## config.mk

```make
export PLATFORM = ihp-sg13g2
export DESIGN_NAME = serializator_arbiter
export DESIGN_NICKNAME = d
export VERILOG_FILES = /design/src/rtl/serializator_arbiter.sv
export SDC_FILE = /design/constraint.sdc
export NUM_CORES = 1
export LEC_CHECK = 0
export BUFFER_PORTS_ARGS = -buffer_cell sg13g2_buf_2
export CAP_MARGIN = 30
export CORE_MARGIN = 18
export CORE_UTILIZATION = 32
export CTS_BUF_LIST = sg13g2_buf_4
export DETAILED_ROUTE_END_ITERATION = 6
export HOLD_SLACK_MARGIN = 0.15
export PLACE_DENSITY = 0.55
export SETUP_SLACK_MARGIN = 0.2
export SKIP_LAST_GASP = 1
export SYNTH_ARGS = -nofsm -noshare
export SYNTH_HDL_FRONTEND = slang
export SYNTH_SLANG_ARGS = --single-unit
```

## constraint.sdc

```tcl
create_clock -name clk_i -period 4.4 [get_ports clk_i]
set_clock_uncertainty 0.15 [all_clocks]
set_input_delay 0 -clock clk_i [delete_from_list [all_inputs] [get_ports clk_i]]
set_output_delay 0 -clock clk_i [all_outputs]
set_load 0.005 [all_outputs]
```

## src/rtl/serializator_arbiter.sv

```systemverilog
// Round-robin arbiter/sequencer sharing one serializator between N requesters.
// Illegal length codes are consumed and counted without touching the serializer.
module serializator_arbiter #(
    parameter int N     = 4,
    parameter int CNT_W = 8
) (
    input  logic                 clk_i,
    input  logic                 srst_i,
    input  logic [N*16-1:0]      req_data_i,
    input  logic [N*4-1:0]       req_mod_i,
    input  logic [N-1:0]         req_val_i,
    output logic [N-1:0]         req_ready_o,
    output logic [15:0]          ser_data_o,
    output logic [3:0]           ser_data_mod_o,
    output logic                 ser_data_val_o,
    input  logic                 ser_busy_i,
    output logic [$clog2(N)-1:0] grant_id_o,
    output logic                 drop_o,
    output logic [CNT_W-1:0]     frame_cnt_o,
    output logic [CNT_W-1:0]     drop_cnt_o
);

    localparam int IW = $clog2(N);

    typedef enum logic [1:0] {
        IDLE,
        ISSUE,
        WAIT_START,
        WAIT_DONE
    } state_t;

    state_t         state_q, state_d;
    logic [IW-1:0]  ptr_q, ptr_d;
    logic [N-1:0]   ready_d;
    logic [15:0]    data_d;
    logic [3:0]     mod_d;
    logic           val_d;
    logic [IW-1:0]  gid_d;
    logic           drop_d;
    logic [CNT_W-1:0] fcnt_d, dcnt_d;

    logic [15:0]    data_a [N];
    logic [3:0]     mod_a  [N];
    logic [N-1:0]   cand;
    logic           found;
    logic [IW-1:0]  sel;
    logic [IW-1:0]  idx;
    logic           illegal;

    always_comb begin
        for (int k = 0; k < N; k++) begin
            data_a[k] = req_data_i[k*16 +: 16];
            mod_a[k]  = req_mod_i[k*4 +: 4];
        end
    end

    // A requester whose ready pulse is showing has already been consumed.
    always_comb begin
        cand  = req_val_i & ~req_ready_o;
        found = 1'b0;
        sel   = '0;
        idx   = '0;
        for (int i = 0; i < N; i++) begin
            idx = IW'((int'(ptr_q) + i) % N);
            if (!found && cand[idx]) begin
                found = 1'b1;
                sel   = idx;
            end
        end
        illegal = (mod_a[sel] == 4'd1) || (mod_a[sel] == 4'd2);
    end

    always_comb begin
        state_d = state_q;
        ptr_d   = ptr_q;
        ready_d = '0;
        val_d   = 1'b0;
        drop_d  = 1'b0;
        data_d  = ser_data_o;
        mod_d   = ser_data_mod_o;
        gid_d   = grant_id_o;
        fcnt_d  = frame_cnt_o;
        dcnt_d  = drop_cnt_o;
        unique case (state_q)
            IDLE: begin
                if (!ser_busy_i && found) begin
                    ready_d[sel] = 1'b1;
                    ptr_d = (sel == IW'(N-1)) ? '0 : sel + 1'b1;
                    if (illegal) begin
                        drop_d = 1'b1;
                        dcnt_d = drop_cnt_o + 1'b1;
                    end else begin
                        data_d  = data_a[sel];
                        mod_d   = mod_a[sel];
                        gid_d   = sel;
                        val_d   = 1'b1;
                        fcnt_d  = frame_cnt_o + 1'b1;
                        state_d = ISSUE;
                    end
                end
            end
            ISSUE:      state_d = WAIT_START;
            WAIT_START: if (ser_busy_i) state_d = WAIT_DONE;
            WAIT_DONE:  if (!ser_busy_i) state_d = IDLE;
            default:    state_d = IDLE;
        endcase
    end

    always_ff @(posedge clk_i) begin
        if (srst_i) begin
            state_q        <= IDLE;
            ptr_q          <= '0;
            req_ready_o    <= '0;
            ser_data_o     <= '0;
            ser_data_mod_o <= '0;
            ser_data_val_o <= 1'b0;
            grant_id_o     <= '0;
            drop_o         <= 1'b0;
            frame_cnt_o    <= '0;
            drop_cnt_o     <= '0;
        end else begin
            state_q        <= state_d;
            ptr_q          <= ptr_d;
            req_ready_o    <= ready_d;
            ser_data_o     <= data_d;
            ser_data_mod_o <= mod_d;
            ser_data_val_o <= val_d;
            grant_id_o     <= gid_d;
            drop_o         <= drop_d;
            frame_cnt_o    <= fcnt_d;
            drop_cnt_o     <= dcnt_d;
        end
    end

endmodule

```

### Yosys cells after proc, flatten, opt, wreduce, memory -nomap -nowiden

Cells that the tools add are included.
Widths: inputs -> output; s select.

* register bits after elaboration: 48
* output and inout bits: 44

* add/sub/neg operators: 6
* order comparisons: 7
* equal/unequal tests: 10
* mux-type cells: 32
* bitwise logic cells: 6
* reduce and logical (&&, ||, !) cells: 16

Operators with widths (count)
* $bmux 16 s2: 1
* $mux 16: 2
* $mux 2: 9
* $add 8x1->8 const B: 2
* $lt 2x3->1 const B: 5
* $mux 1: 11
* $bmux 1 s2: 4
* $bmux 4 s2: 1
* $mux 4: 2
* $ne 2x2->1 const B: 4
* $pmux 2 s4: 1
* $eq 2x2->1 const B: 3
* $reduce_and 3->1: 2
* $logic_and 1x1->1: 5
* $add 2x1->2 const B: 2
* $add 2x2->2 const B: 2
* $and 4x4->4: 1
* $eq 4x1->1 const B: 1
* $eq 4x2->1 const B: 1
* $logic_not 1->1: 4
* $not 4->4: 1
* $reduce_and 4->1: 1
* $ge 3x3->1 const B: 1
* $not 1->1: 3
* other kinds (8): 8

### Longest topological paths before layout

Gate-level depths: netlist (run 1).

* word-level depth: 23
* mapped depth: 11

### Worst setup path before layout (run 1)

Ideal clock, no wire load.

* path type: register to register
* from: reg ptr_q[0]
* to: reg frame_cnt_o[7]
* library setup time: 122 ps
* data arrival time: 1346 ps
* data required time: 4128 ps
* slack: 2782 ps
* cell stages (with the launch flop): 9
* path buffers: 1
* period minus slack after synthesis: 1618 ps
* path through: dfrbpq_1 inv_1 mux2_1 a21o_2 a221oi_1 a22oi_1 buf_4 nor4_1 mux2_1

* cells in the longest elaborated chain, start to end: 20
* elaborated cells between the ends (all ways): 35
* those cells by class: add/sub: 3; eq/ne: 2; mux: 19; bitwise: 2; reduce/logical: 9

RTL lines
* from (decl): line 33 `logic [IW-1:0] ptr_q, ptr_d;`
* from (signal assigned): line 123 `ptr_q <= ptr_d;`
* parallel branches: the longest is 19 deep, another holds $add 2x1->2
* $reduce_and 3->1 (no line) *
* to (signal assigned): line 130 `frame_cnt_o <= fcnt_d;`
* to (decl): line 19 `output logic [CNT_W-1:0] frame_cnt_o,`

Mark *: on every way between the ends. The select of a mux whose other input is x is not followed.
A chain may end at the register's enable or synchronous reset.

### Worst setup path after layout (run 1)

* from: reg ptr_q[1]
* to: reg ser_data_o[7]

* cells in the longest elaborated chain, start to end: 20
* elaborated cells between the ends (all ways): 38
* those cells by class: add/sub: 3; eq/ne: 2; mux: 22; bitwise: 2; reduce/logical: 9

RTL lines
* parallel branches: the longest is 20 deep, another holds $add 2x1->2
* to (signal assigned): line 125 `ser_data_o <= data_d;`
* to (decl): line 13 `output logic [15:0] ser_data_o,`

Parallel ways; which one is timed is not known. The select of a mux whose other input is x is not followed.

==> results of run 1 <==
[state kept, by name, summed over array words and instances (netlist names)]
signal / flops
ser_data_o: 16
drop_cnt_o: 8
frame_cnt_o: 8
req_ready_o: 4
ser_data_mod_o: 4
grant_id_o: 2
ptr_q: 2
state_q: 2
drop_o: 1
ser_data_val_o: 1
[cells in the mapped netlist (7+ instances only)]
| cell type | n |
|---|---|
| buf_1 | 12 |
| nand2_1 | 30 |
| nand2b_1 | 21 |
| nor2b_1 | 9 |
| xnor2_1 | 8 |
| nor2_1 | 22 |
| a21oi_1 | 35 |
| or3_1 | 7 |
| dfrbpq_1 | 48 |
| inv_1 | 9 |
| mux4_1 | 20 |
| mux2_1 | 10 |
| nand3_1 | 8 |
[how the worst max path moves through the flow]
stage | cells past startpoint | startpoint | endpoint | slack [ns]
after global placement | 11 | ptr_q[1] | ser_data_o[5] | 2.21
final | 12 | ptr_q[1] | ser_data_o[7] | 1.76
after detailed placement | 11 | ptr_q[1] | ser_data_o[6] | 2.15
after floorplan | 8 | ptr_q[0] | frame_cnt_o[7] | 2.78
after global routing | 12 | ptr_q[1] | ser_data_o[7] | 1.61
after CTS | 12 | ptr_q[1] | ser_data_o[6] | 1.76
[metrics by stage]
step	instances	instance area [sq um]	hold WS [ns]	util	total power, W
floorplan	340	5670	-0.0355	-	0.000940
global placement	475	6810	0.0361	0.424	0.00103
detailed placement	475	6810	0.0412	0.424	0.00104
CTS	531	7710	0.155	0.480	0.00128
global route	531	7710	0.160	0.480	0.00134
finish	531	7710	0.150	0.480	0.00127
[cell type report]
type | count | area [sq um] | area share
clock buffers | 9 | 131 | 0.0170
inverters | 9 | 49.0 | 0.00636
multi-input cells | 213 | 2680 | 0.348
flip-flops and latches | 48 | 2350 | 0.305
tie cells | 48 | 348 | 0.0452
repair buffers | 204 | 2140 | 0.278
[worst min-delay path, cell delays in order (launching register included)]
cell,delay (ns)
dfrbpq_1,0.18
nand2_1,0.03
a21oi_1,0.05
[where the power goes]
part | internal [W] | switching (W)
combinational | 0.000259 | 0.000161
sequential | 0.000662 | 0.0000207
clock | 0.0000752 | 0.0000918
total | 0.000995 | 0.000273
[kinds of logic (layout without fill, tap and decap cells)]
logic type | count (synthesis) | count (layout) | share of synthesized area
other cells | 1 | 48 | 0.00136
mux | 30 | 30 | 0.177
buf+inv | 31 | 222 | 0.0538
compound gates | 53 | 53 | 0.0994
flops | 48 | 48 | 0.441
xor+xnor | 8 | 8 | 0.0218
simple gates | 122 | 122 | 0.205
[routing by layer]
metal	wire length, microns	vias to the layer above	global-route usage
Metal5	0	-	0
Metal4	124	0	0.00118
Metal3	5950	22	0.108
Metal2	6610	1206	0.146
Metal1	-	1526	-
==> out/qor.csv, run 1 <==
stage;metric;value;unit
run_status;status;completed;
logic_synthesis;Area contributors post-synth;dfrbpq_1 (44%), mux4_1 (14%), a21oi_1 (6.0%);
drt;drt pass-1 iters;4;
cells_and_area;most frequent cells in the layout;buf_2 (130), dfrbpq_1 (48), tiehi (48);
critical_path;crit end category;flip-flop;
floorplan;Tapcells;0;
clock_network;CTS buffer count;9;
logic_synthesis;Synth Warn #;1;
timing;Final setup violation count;0;
timing;max-fanout violation count;0;
global_routing;antenna violations before repair;0;
hold_path;Hold Path Origin;ser_data_o[8];
power;pwr dens;165;nW/um^2
clock_network;CTS tree;built;
critical_path;reg-to-reg setup timing slack;1.76;ns
critical_path;reg2reg end;ser_data_o[7];
hold_path;Worst Hold Class;flip-flop to flip-flop;
global_routing;largest net degree at the start of global routing;9;
drt;DRT Wirelength;12.7;mm
timing;final hold violation count;0;
logic_synthesis;Gate Count Post-Synth;293;
drt;ANT nets after route;0;
logic_synthesis;Yosys top cell area share;0.441;
timing;Final Worst Setup Slack;1.76;ns
critical_path;WP buf/inv;5;
clock_network;H-tree levels;3;
global_routing;first-pass GRT wire length;19.3;mm
drt;1st-iter DRT viols;129;
timing;actual slew at the worst max-slew pin;0.509;ns
floorplan;core area;16000;sq um
logic_synthesis;Netlist cell types;32;
clock_network;Hold-fix buffers, CTS;47;
critical_path;crit path DAT;2.59;ns
global_routing;vias in the first global route;2979;
floorplan;Die Footprint;27200;sq um
hold_path;hold path depth;2;
placed_design;worst slack, placed;2.15;ns
clock_network;clock latency on the worst-skew pair;0.23;ns
timing;crit share post-route;0.599;
critical_path;R2R cell count;12;
clock_network;clk slew on worst S/H paths;0.05;ns
cells_and_area;Area growth syn-to-layout;44.6;%
critical_path;r2r startpoint;ptr_q[1];
placed_design;detailed-placement wirelength estimate;10.1;mm
clock_network;Clock Tree Root;buf_4;
floorplan;Initial Util;0.332;
floorplan;Ports;131;
timing;RSZ-0062 raised after global routing;false;
critical_path;Data required, critical path;4.36;ns
logic_synthesis;FF+latch count, synth;48;
timing;Sum Neg Setup Slack;0;ns
timing;post-route minimum period;2.64;ns
floorplan;Die Wd;165;microns
clock_network;# clock sinks;48;
critical_path;critical path startpoint category;flip-flop;
drt;vias;2754;
timing;Max Freq;379;MHz
critical_path;slowest cell on the critical path;dlygate4sd3_1;
cells_and_area;layout cell share with drive strength beyond 1;0.271;
global_routing;total grt overflow;0;
cells_and_area;Inserted Diodes;0;
logic_synthesis;mapped cell area;5330;sq um
critical_path;CP dominant cell by count;buf_1;
critical_path;cell family with most CP delay;buffers and inverters;
critical_path;Worst Path Max Fanout;8;
drt;DRC;0;
placed_design;I/O Buffers;130;
timing;max-slew violation count;0;
clock_network;Clock Path Buffers;2;
global_routing;GRT Resource Usage Total;0.0627;
clock_network;Post-CTS Setup Bufs;0;
logic_synthesis;leading area contributor after synthesis;dfrbpq_1;
critical_path;Largest stage delay, worst path;0.38;ns
critical_path;Cell Chain, Critical Path;buf_1, xnor2_1, o21ai_1, a21o_2, o21ai_1, buf_1, buf_1, buf_1, mux4_1, dlygate4sd3_1, nand2b_1, a21oi_1;
cells_and_area;Final #Nets;620;
run;max-capacitance violation count;0;
power;Leak;566;nW
cells_and_area;filler instances;962;
power;Max VDD drop;1250;uV
logic_synthesis;sequential cell area fraction in the yosys report;0.441;
logic_synthesis;Primary FF master, synth;dfrbpq_1;
timing;Slew HR;0.797;
placed_design;Final GP Congestion;0.607;
cells_and_area;commonest non-fill, non-tap cell in the layout;buf_2;
logic_synthesis;syn avg cell area;18.2;sq um
clock_network;PostCTS Resize Cnt;0;
drt;Avg WL per Cell;23.9;microns
drt;Via-to-Cell Ratio;5.19;
floorplan;DIE HEIGHT;165;microns
hold_path;Min-Delay Endpoint;ser_data_o[8];
floorplan;num rows;33;
critical_path;WS Path Type;flip-flop to flip-flop;
No activity file was read; power rests on OpenSTA's default activity.
==> run 2, diff against run 1 <==
Settings changed: ABC_AREA from default to 1, PLACE_DENSITY 0.55 to 0.56.
Clock period 4.4 ns to 2.2 ns, I/O delays scaled along.
==> run 2 against run 1 <==
Highest routed layer unchanged. Count of clock-buffer cells in the layout is the same. Cell area grew 20%. Non-clock buffer count is 66 higher. Die area up 5.8%.
==> out/qor.csv, run 2 <==
stage;metric;value;unit;change
cells_and_area;max reg flops;16;;unchanged
placed_design;I/O Buffers;130;;unchanged
timing;actual slew at the worst max-slew pin;0.218;ns;-0.290 ns
run;max-capacitance violation count;0;;unchanged
logic_synthesis;sequential cell area fraction in the yosys report;0.411;;-0.0306
placed_design;Final GP Congestion;0.526;;-13%
cells_and_area;Inserted Diodes;0;;unchanged
timing;post-route minimum period;2.07;ns;-0.564 ns
cells_and_area;Largest Register;ser_data_o;;
critical_path;Data required, critical path;2.17;ns;-2.19 ns
drt;DRC;0;;unchanged
drt;WL Metal3;6.19;mm;+4.0%
global_routing;largest net degree at the start of global routing;9;;unchanged
placed_design;post-placement cell area;7360;sq um;+8.1%
drt;DRT Metal2 WL;9.87;mm;+49%
logic_synthesis;mapped cell area;5730;sq um;+7.5%
critical_path;Worst Path Max Fanout;8;;unchanged
critical_path;reg-to-reg setup timing slack;0.13;ns;-1.64 ns
cells_and_area;layout cell share with drive strength beyond 1;0.307;;+0.0357
drt;DRT Wirelength;17.6;mm;+38%
clock_network;Clock Path Buffers;2;;unchanged
clock_network;clk slew on worst S/H paths;0.05;ns;about the same
critical_path;crit path DAT;2.04;ns;-0.55 ns
global_routing;antenna violations before repair;0;;unchanged
timing;crit share post-route;0.941;;+0.342
critical_path;R2R cell count;20;;+8
logic_synthesis;leading area contributor after synthesis;dfrbpq_1;;
critical_path;reg2reg end;frame_cnt_o[0];;
logic_synthesis;Primary FF master, synth;dfrbpq_1;;
logic_synthesis;syn avg cell area;13.5;sq um;-26%
drt;ANT nets after route;0;;unchanged
critical_path;WS Path Type;flip-flop to flip-flop;;
timing;Max Freq;483;MHz;+27%
timing;max-fanout violation count;0;;unchanged
cells_and_area;commonest non-fill, non-tap cell in the layout;buf_2;;
placed_design;detailed-placement wirelength estimate;12.4;mm;+23%
drt;vias;3910;;+42%
global_routing;first-pass GRT wire length;25.9;mm;+34%
global_routing;GR peak layer;Metal2;;
global_routing;Metal3 usage;0.104;;-0.00335
logic_synthesis;Yosys top cell area share;0.411;;-0.0306
critical_path;Critical Path End;frame_cnt_o[0];;
global_routing;Metal4 Usage GRT;0.00968;;+0.00850
clock_network;CTS tree;built;;
floorplan;core area;17700;sq um;+10%
cells_and_area;post-route cell area;9260;sq um;+20%
timing;RSZ-0062 raised after global routing;true;;
clock_network;H-tree levels;3;;unchanged
critical_path;crit path from;ptr_q[0];;
global_routing;GRT Resource Usage Total;0.0803;;+0.0175
clock_network;CTS buffer count;9;;unchanged
timing;final hold violation count;0;;unchanged
timing;Slew HR;0.913;;+0.116
drt;drt pass-1 iters;4;;unchanged
critical_path;crit end category;flip-flop;;
global_routing;total grt overflow;0;;unchanged
floorplan;Initial Util;0.324;;-0.00773
cells_and_area;Final #Nets;819;;+32%
floorplan;Die Wd;170;microns;+2.9%
cells_and_area;Area growth syn-to-layout;61.7;%;
logic_synthesis;list of most frequent post-synthesis cells;nand2_1 (84), nand3_1 (55), dfrbpq_1 (48), nor2_1 (41), inv_1 (38);;
drt;1st-iter DRT viols;189;;+47%
logic_synthesis;Synth Warn #;1;;unchanged
floorplan;Die Footprint;28800;sq um;+5.8%
run_status;status;completed;;
floorplan;num rows;35;;+6.1%
hold_path;Worst Hold Class;flip-flop to flip-flop;;
logic_synthesis;Netlist cell types;25;;-22%
global_routing;Metal2 Use GR;0.222;;+0.0764
cells_and_area;most frequent cells in the layout;buf_2 (136), dlygate4sd3_1 (84), nand2_1 (75);;
floorplan;Tapcells;0;;unchanged
clock_network;clock latency on the worst-skew pair;0.23;ns;about the same
logic_synthesis;FF+latch count, synth;48;;unchanged
logic_synthesis;count leader, synth;nand2_1;;
floorplan;Ports;131;;unchanged
global_routing;vias in the first global route;3796;;+27%
drt;Avg WL per Cell;24.1;microns;+0.68%
timing;Final setup violation count;0;;unchanged
clock_network;Clock Tree Root;buf_4;;
logic_synthesis;Area contributors post-synth;dfrbpq_1 (41%), nand2_1 (11%), nand3_1 (8.7%);;
clock_network;# clock sinks;48;;unchanged
critical_path;r2r startpoint;ptr_q[0];;
critical_path;critical path startpoint category;flip-flop;;
logic_synthesis;Gate Count Post-Synth;425;;+45%
timing;max-slew violation count;0;;unchanged
floorplan;DIE HEIGHT;170;microns;+2.9%
cells_and_area;largest registers;ser_data_o (16), drop_cnt_o (8), frame_cnt_o (8);;
drt;Via-to-Cell Ratio;5.36;;+3.3%
drt;WL Metal4;1.50;mm;+1100%
run 2: cell types whose count changed after synthesis, moves of 20 or more:
cell,change
nand2b_1,-21
nand3_1,+47
mux4_1,-20
nand2_1,+54
inv_1,+29
nor2_2,+25
run 2: layer usage:
layer / vias up / part of all wire
Metal1: 2005 / -
Metal2: 1731 / 0.56
Metal3: 174 / 0.35
Metal4: 0 / 0.086
Metal5: - / 0
run 2: cell families after synthesis:
kind of cell	after synthesis	share of synthesized area
buffers and inverters	62	0.0792
xor gates and xnor gates	16	0.0406
and+or+nand+nor	243	0.362
DFF	48	0.411
other	1	0.00127
AOI/OAI and AO/OA	55	0.106
run 2: how the worst min path moves through the flow:
stage | from | to | cells after the start
after floorplan | ser_busy_i | state_q[0] | 2
after global routing | srst_i | frame_cnt_o[5] | 3
after detailed placement | ser_busy_i | state_q[0] | 3
after CTS | ser_data_o[7] | ser_data_o[7] | 2
after global placement | ser_busy_i | state_q[0] | 3
final | ser_data_o[7] | ser_data_o[7] | 2
run 2: through the flow:
stage / util / hold slack (ns) / setup slack [ns] / setup TNS, ns / cells
after floorplan: - / -0.0355 / 0.254 / 0 / 472
after detailed placement: 0.417 / 0.0470 / 0.0213 / 0 / 619
after global placement: 0.417 / 0.0475 / 0.106 / 0 / 619
after global routing: 0.524 / 0.163 / -0.0382 / -0.449 / 730
final: 0.524 / 0.154 / 0.129 / 0 / 730
after CTS: 0.509 / 0.158 / 0.185 / 0 / 717
run 2: final cells by class:
cell class	instances	area [sq um]
fillers	1021	8400
tie cells	48	348
repair buffers	270	3210
flip-flops and latches	48	2350
inverters	41	238
multi-input cells	314	2980
clock buffers	9	131
run 2: critical path, stage by stage, from the launching register on:
cell and delay (ns):
dfrbpq_2 0.23, xnor2_1 0.14, inv_1 0.06, nand3_1 0.09, nand2_2 0.06, buf_1 0.08
a21oi_2 0.08, inv_2 0.04, nand2_2 0.08, buf_8 0.10, nor2_2 0.08, nand2_2 0.07
nand2_2 0.04, nor2_2 0.05, nand2_1 0.04, nand3_1 0.17, buf_8 0.15, buf_4 0.10
nand3_1 0.05, nand2_1 0.05, nor2_1 0.05
run 2: repair_timing:
| action | CTS | global route |
|---|---|---|
| endpoints found under the hold margin | 48 | 0 |
| pin swaps | 7 | 28 |
| hold buffers | 84 | 0 |
| setup endpoints to repair | 41 | 41 |
| cloned | 0 | 0 |
| setup buffers | 5 | 13 |
| gates resized for setup | 20 | 28 |
Power of run 2 is not shown: default switching activity piles up to over one toggle a cycle in this logic, so the estimate is an artifact.
==> run 3, diff against run 2 <==
Settings changed: CELL_PAD_IN_SITES_DETAIL_PLACEMENT from default to 1, CELL_PAD_IN_SITES_GLOBAL_PLACEMENT from default to 1, GPL_ROUTABILITY_DRIVEN from default to 0, MAX_ROUTING_LAYER from default to Metal4, PLACE_DENSITY 0.56 to 0.72.
==> run 3 against run 2 <==
First-iteration DRC count grew 26%. Cell area is essentially flat. Sequential cell count is the same. Sequential share of layout area is essentially flat. Wire length grew 21%. Worst hold slack gained 0.0044 ns. Register-to-register slack lost 0.08 ns. Critical endpoint is now drop_cnt_o[2]. Via count grew 1.1%. Non-clock buffer count grew 2. Critical path depth shrank 3. Global-route usage grew 5.9 points. Count of clock-buffer cells in the layout is the same.
==> out/qor.csv, run 3 (synthesized netlist as in run 2, its figures left out) <==
stage;metric;value;unit;change
run_status;status;completed;;
clock_network;H-tree levels;3;;unchanged
critical_path;Cell Chain, Critical Path;xnor2_1, inv_1, nand3_1, nand2_2, nand3_1, nand3_1, buf_4, nor2_2, nand2_2, nand2_2, nor2_2, buf_1, xnor2_1, nand3_1, buf_4, nand2_1, a21oi_1;;
cells_and_area;largest registers;ser_data_o (16), drop_cnt_o (8), frame_cnt_o (8);;
run;max-capacitance violation count;0;;unchanged
drt;Via-to-Cell Ratio;5.40;;+0.80%
cells_and_area;Area growth syn-to-layout;61.6;%;about the same
timing;Sum Neg Setup Slack;0;ns;unchanged
cells_and_area;max reg flops;16;;unchanged
critical_path;crit path DAT;2.11;ns;+0.07 ns
critical_path;Worst Path Max Fanout;8;;unchanged
floorplan;core area;17700;sq um;unchanged
critical_path;Largest stage delay, worst path;0.24;ns;about the same
floorplan;Initial Util;0.324;;unchanged
placed_design;post-placement cell area;7320;sq um;-0.59%
clock_network;clock latency on the worst-skew pair;0.24;ns;about the same
floorplan;num rows;35;;unchanged
global_routing;GRT Resource Usage Total;0.139;;+0.0589
drt;Avg WL per Cell;29.2;microns;+21%
clock_network;Clock Path Buffers;2;;unchanged
critical_path;Critical Path End;drop_cnt_o[2];;
floorplan;Tapcells;0;;unchanged
clock_network;CTS tree;built;;
timing;final hold violation count;0;;unchanged
drt;ANT nets after route;0;;unchanged
placed_design;I/O Buffers;130;;unchanged
global_routing;first-pass GRT wire length;31.8;mm;+23%
cells_and_area;Final #Nets;821;;+0.24%
timing;max-fanout violation count;0;;unchanged
global_routing;total grt overflow;0;;unchanged
clock_network;Clock Tree Root;buf_4;;
clock_network;CTS buffer count;9;;unchanged
cells_and_area;filler instances;1299;;+27%
global_routing;antenna violations before repair;0;;unchanged
timing;WHS;0.159;ns;+0.00445 ns
global_routing;largest net degree at the start of global routing;9;;unchanged
critical_path;WP buf/inv;4;;-2
cells_and_area;commonest non-fill, non-tap cell in the layout;buf_2;;
drt;DRC;0;;unchanged
timing;RSZ-0062 raised after global routing;true;;
global_routing;vias in the first global route;4220;;+11%
critical_path;critical path startpoint category;flip-flop;;
floorplan;Die Wd;170;microns;unchanged
cells_and_area;Non-Filler Instances;732;;+0.27%
critical_path;Data required, critical path;2.16;ns;about the same
floorplan;DIE HEIGHT;170;microns;unchanged
timing;max-slew violation count;0;;unchanged
placed_design;dpl cells;619;;unchanged
drt;1st-iter DRT viols;239;;+26%
critical_path;R2R cell count;17;;-15%
drt;DRT Wirelength;21.3;mm;+21%
critical_path;WS Path Type;flip-flop to flip-flop;;
critical_path;r2r startpoint;ptr_q[0];;
critical_path;slowest cell on the critical path;dfrbpq_2;;
hold_path;Worst Hold Class;flip-flop to flip-flop;;
critical_path;cell family with most CP delay;simple AND/OR/NAND/NOR gates;;
placed_design;detailed-placement wirelength estimate;14.0;mm;+12%
timing;crit share post-route;0.977;;+0.0354
clock_network;clk slew on worst S/H paths;0.05;ns;about the same
cells_and_area;post-route cell area;9250;sq um;about the same
critical_path;Levels on crit path;17;;-15%
timing;Slew HR;0.913;;about the same
timing;actual slew at the worst max-slew pin;0.219;ns;+0.000685 ns
critical_path;reg-to-reg setup timing slack;0.05;ns;-0.08 ns
cells_and_area;Largest Register;ser_data_o;;
critical_path;crit path from;ptr_q[0];;
cells_and_area;layout cell share with drive strength beyond 1;0.329;;+0.0224
timing;post-route minimum period;2.15;ns;+0.0779 ns
clock_network;# clock sinks;48;;unchanged
drt;drt pass-1 iters;4;;unchanged
cells_and_area;most frequent cells in the layout;buf_2 (139), dlygate4sd3_1 (80), nand2_1 (70);;
critical_path;reg2reg end;drop_cnt_o[2];;
timing;Max Freq;465;MHz;-3.6%
cells_and_area;Inserted Diodes;0;;unchanged
critical_path;CP dominant cell by count;nand3_1;;
drt;vias;3952;;+1.1%
critical_path;crit end category;flip-flop;;
timing;Final setup violation count;0;;unchanged
floorplan;Ports;131;;unchanged
floorplan;Die Footprint;28800;sq um;unchanged
## run 3: per-layer routing
layer | vias to the layer above | wire (microns) | global-route usage
Metal5 | - | 0 | -
Metal1 | 2000 | - | -
Metal2 | 1801 | 11800 | 0.273
Metal3 | 151 | 8120 | 0.134
Metal4 | 0 | 1380 | 0.0113
## run 3: layout make-up
| cell class | count | area, sq um | area share |
|---|---|---|---|
| multi-input cells | 314 | 3030 | 0.328 |
| tie cells | 48 | 348 | 0.0377 |
| flip-flops and latches | 48 | 2350 | 0.254 |
| clock buffers | 9 | 131 | 0.0141 |
| inverters | 41 | 240 | 0.0259 |
| repair buffers | 272 | 3150 | 0.340 |
## run 3: worst min-delay path by stage
stage | from | endpoint | cells after the start
2_1_floorplan | ser_busy_i | state_q[0] | 2
3_3_place_gp | srst_i | frame_cnt_o[1] | 2
3_5_place_dp | srst_i | frame_cnt_o[3] | 2
4_1_cts | srst_i | frame_cnt_o[3] | 3
5_1_grt | srst_i | frame_cnt_o[3] | 3
6_report | ser_data_o[8] | ser_data_o[8] | 2
## run 3: timing repair
item                                    CTS  global route
pin swaps                                 8            28
hold endpoints to repair                 41             0
endpoints found under the setup margin   41            42
setup buffers                            11            13
resized for setup                        28            40
hold buffers                             80             0
## run 3: through the flow
step,worst slack [ns],util
finish,0.0512,0.524
global route,-0.155,0.524
CTS,0.140,0.507
detailed placement,-0.0497,0.414
global placement,0.0738,0.414
floorplan,0.254,-
## run 3: tightest hold or removal path, stage by stage (launching register included)
cell,delay [ns]
dfrbpq_1,0.19
nor2_2,0.05
nor2_1,0.03
Power of run 3 is left out for the same reason.
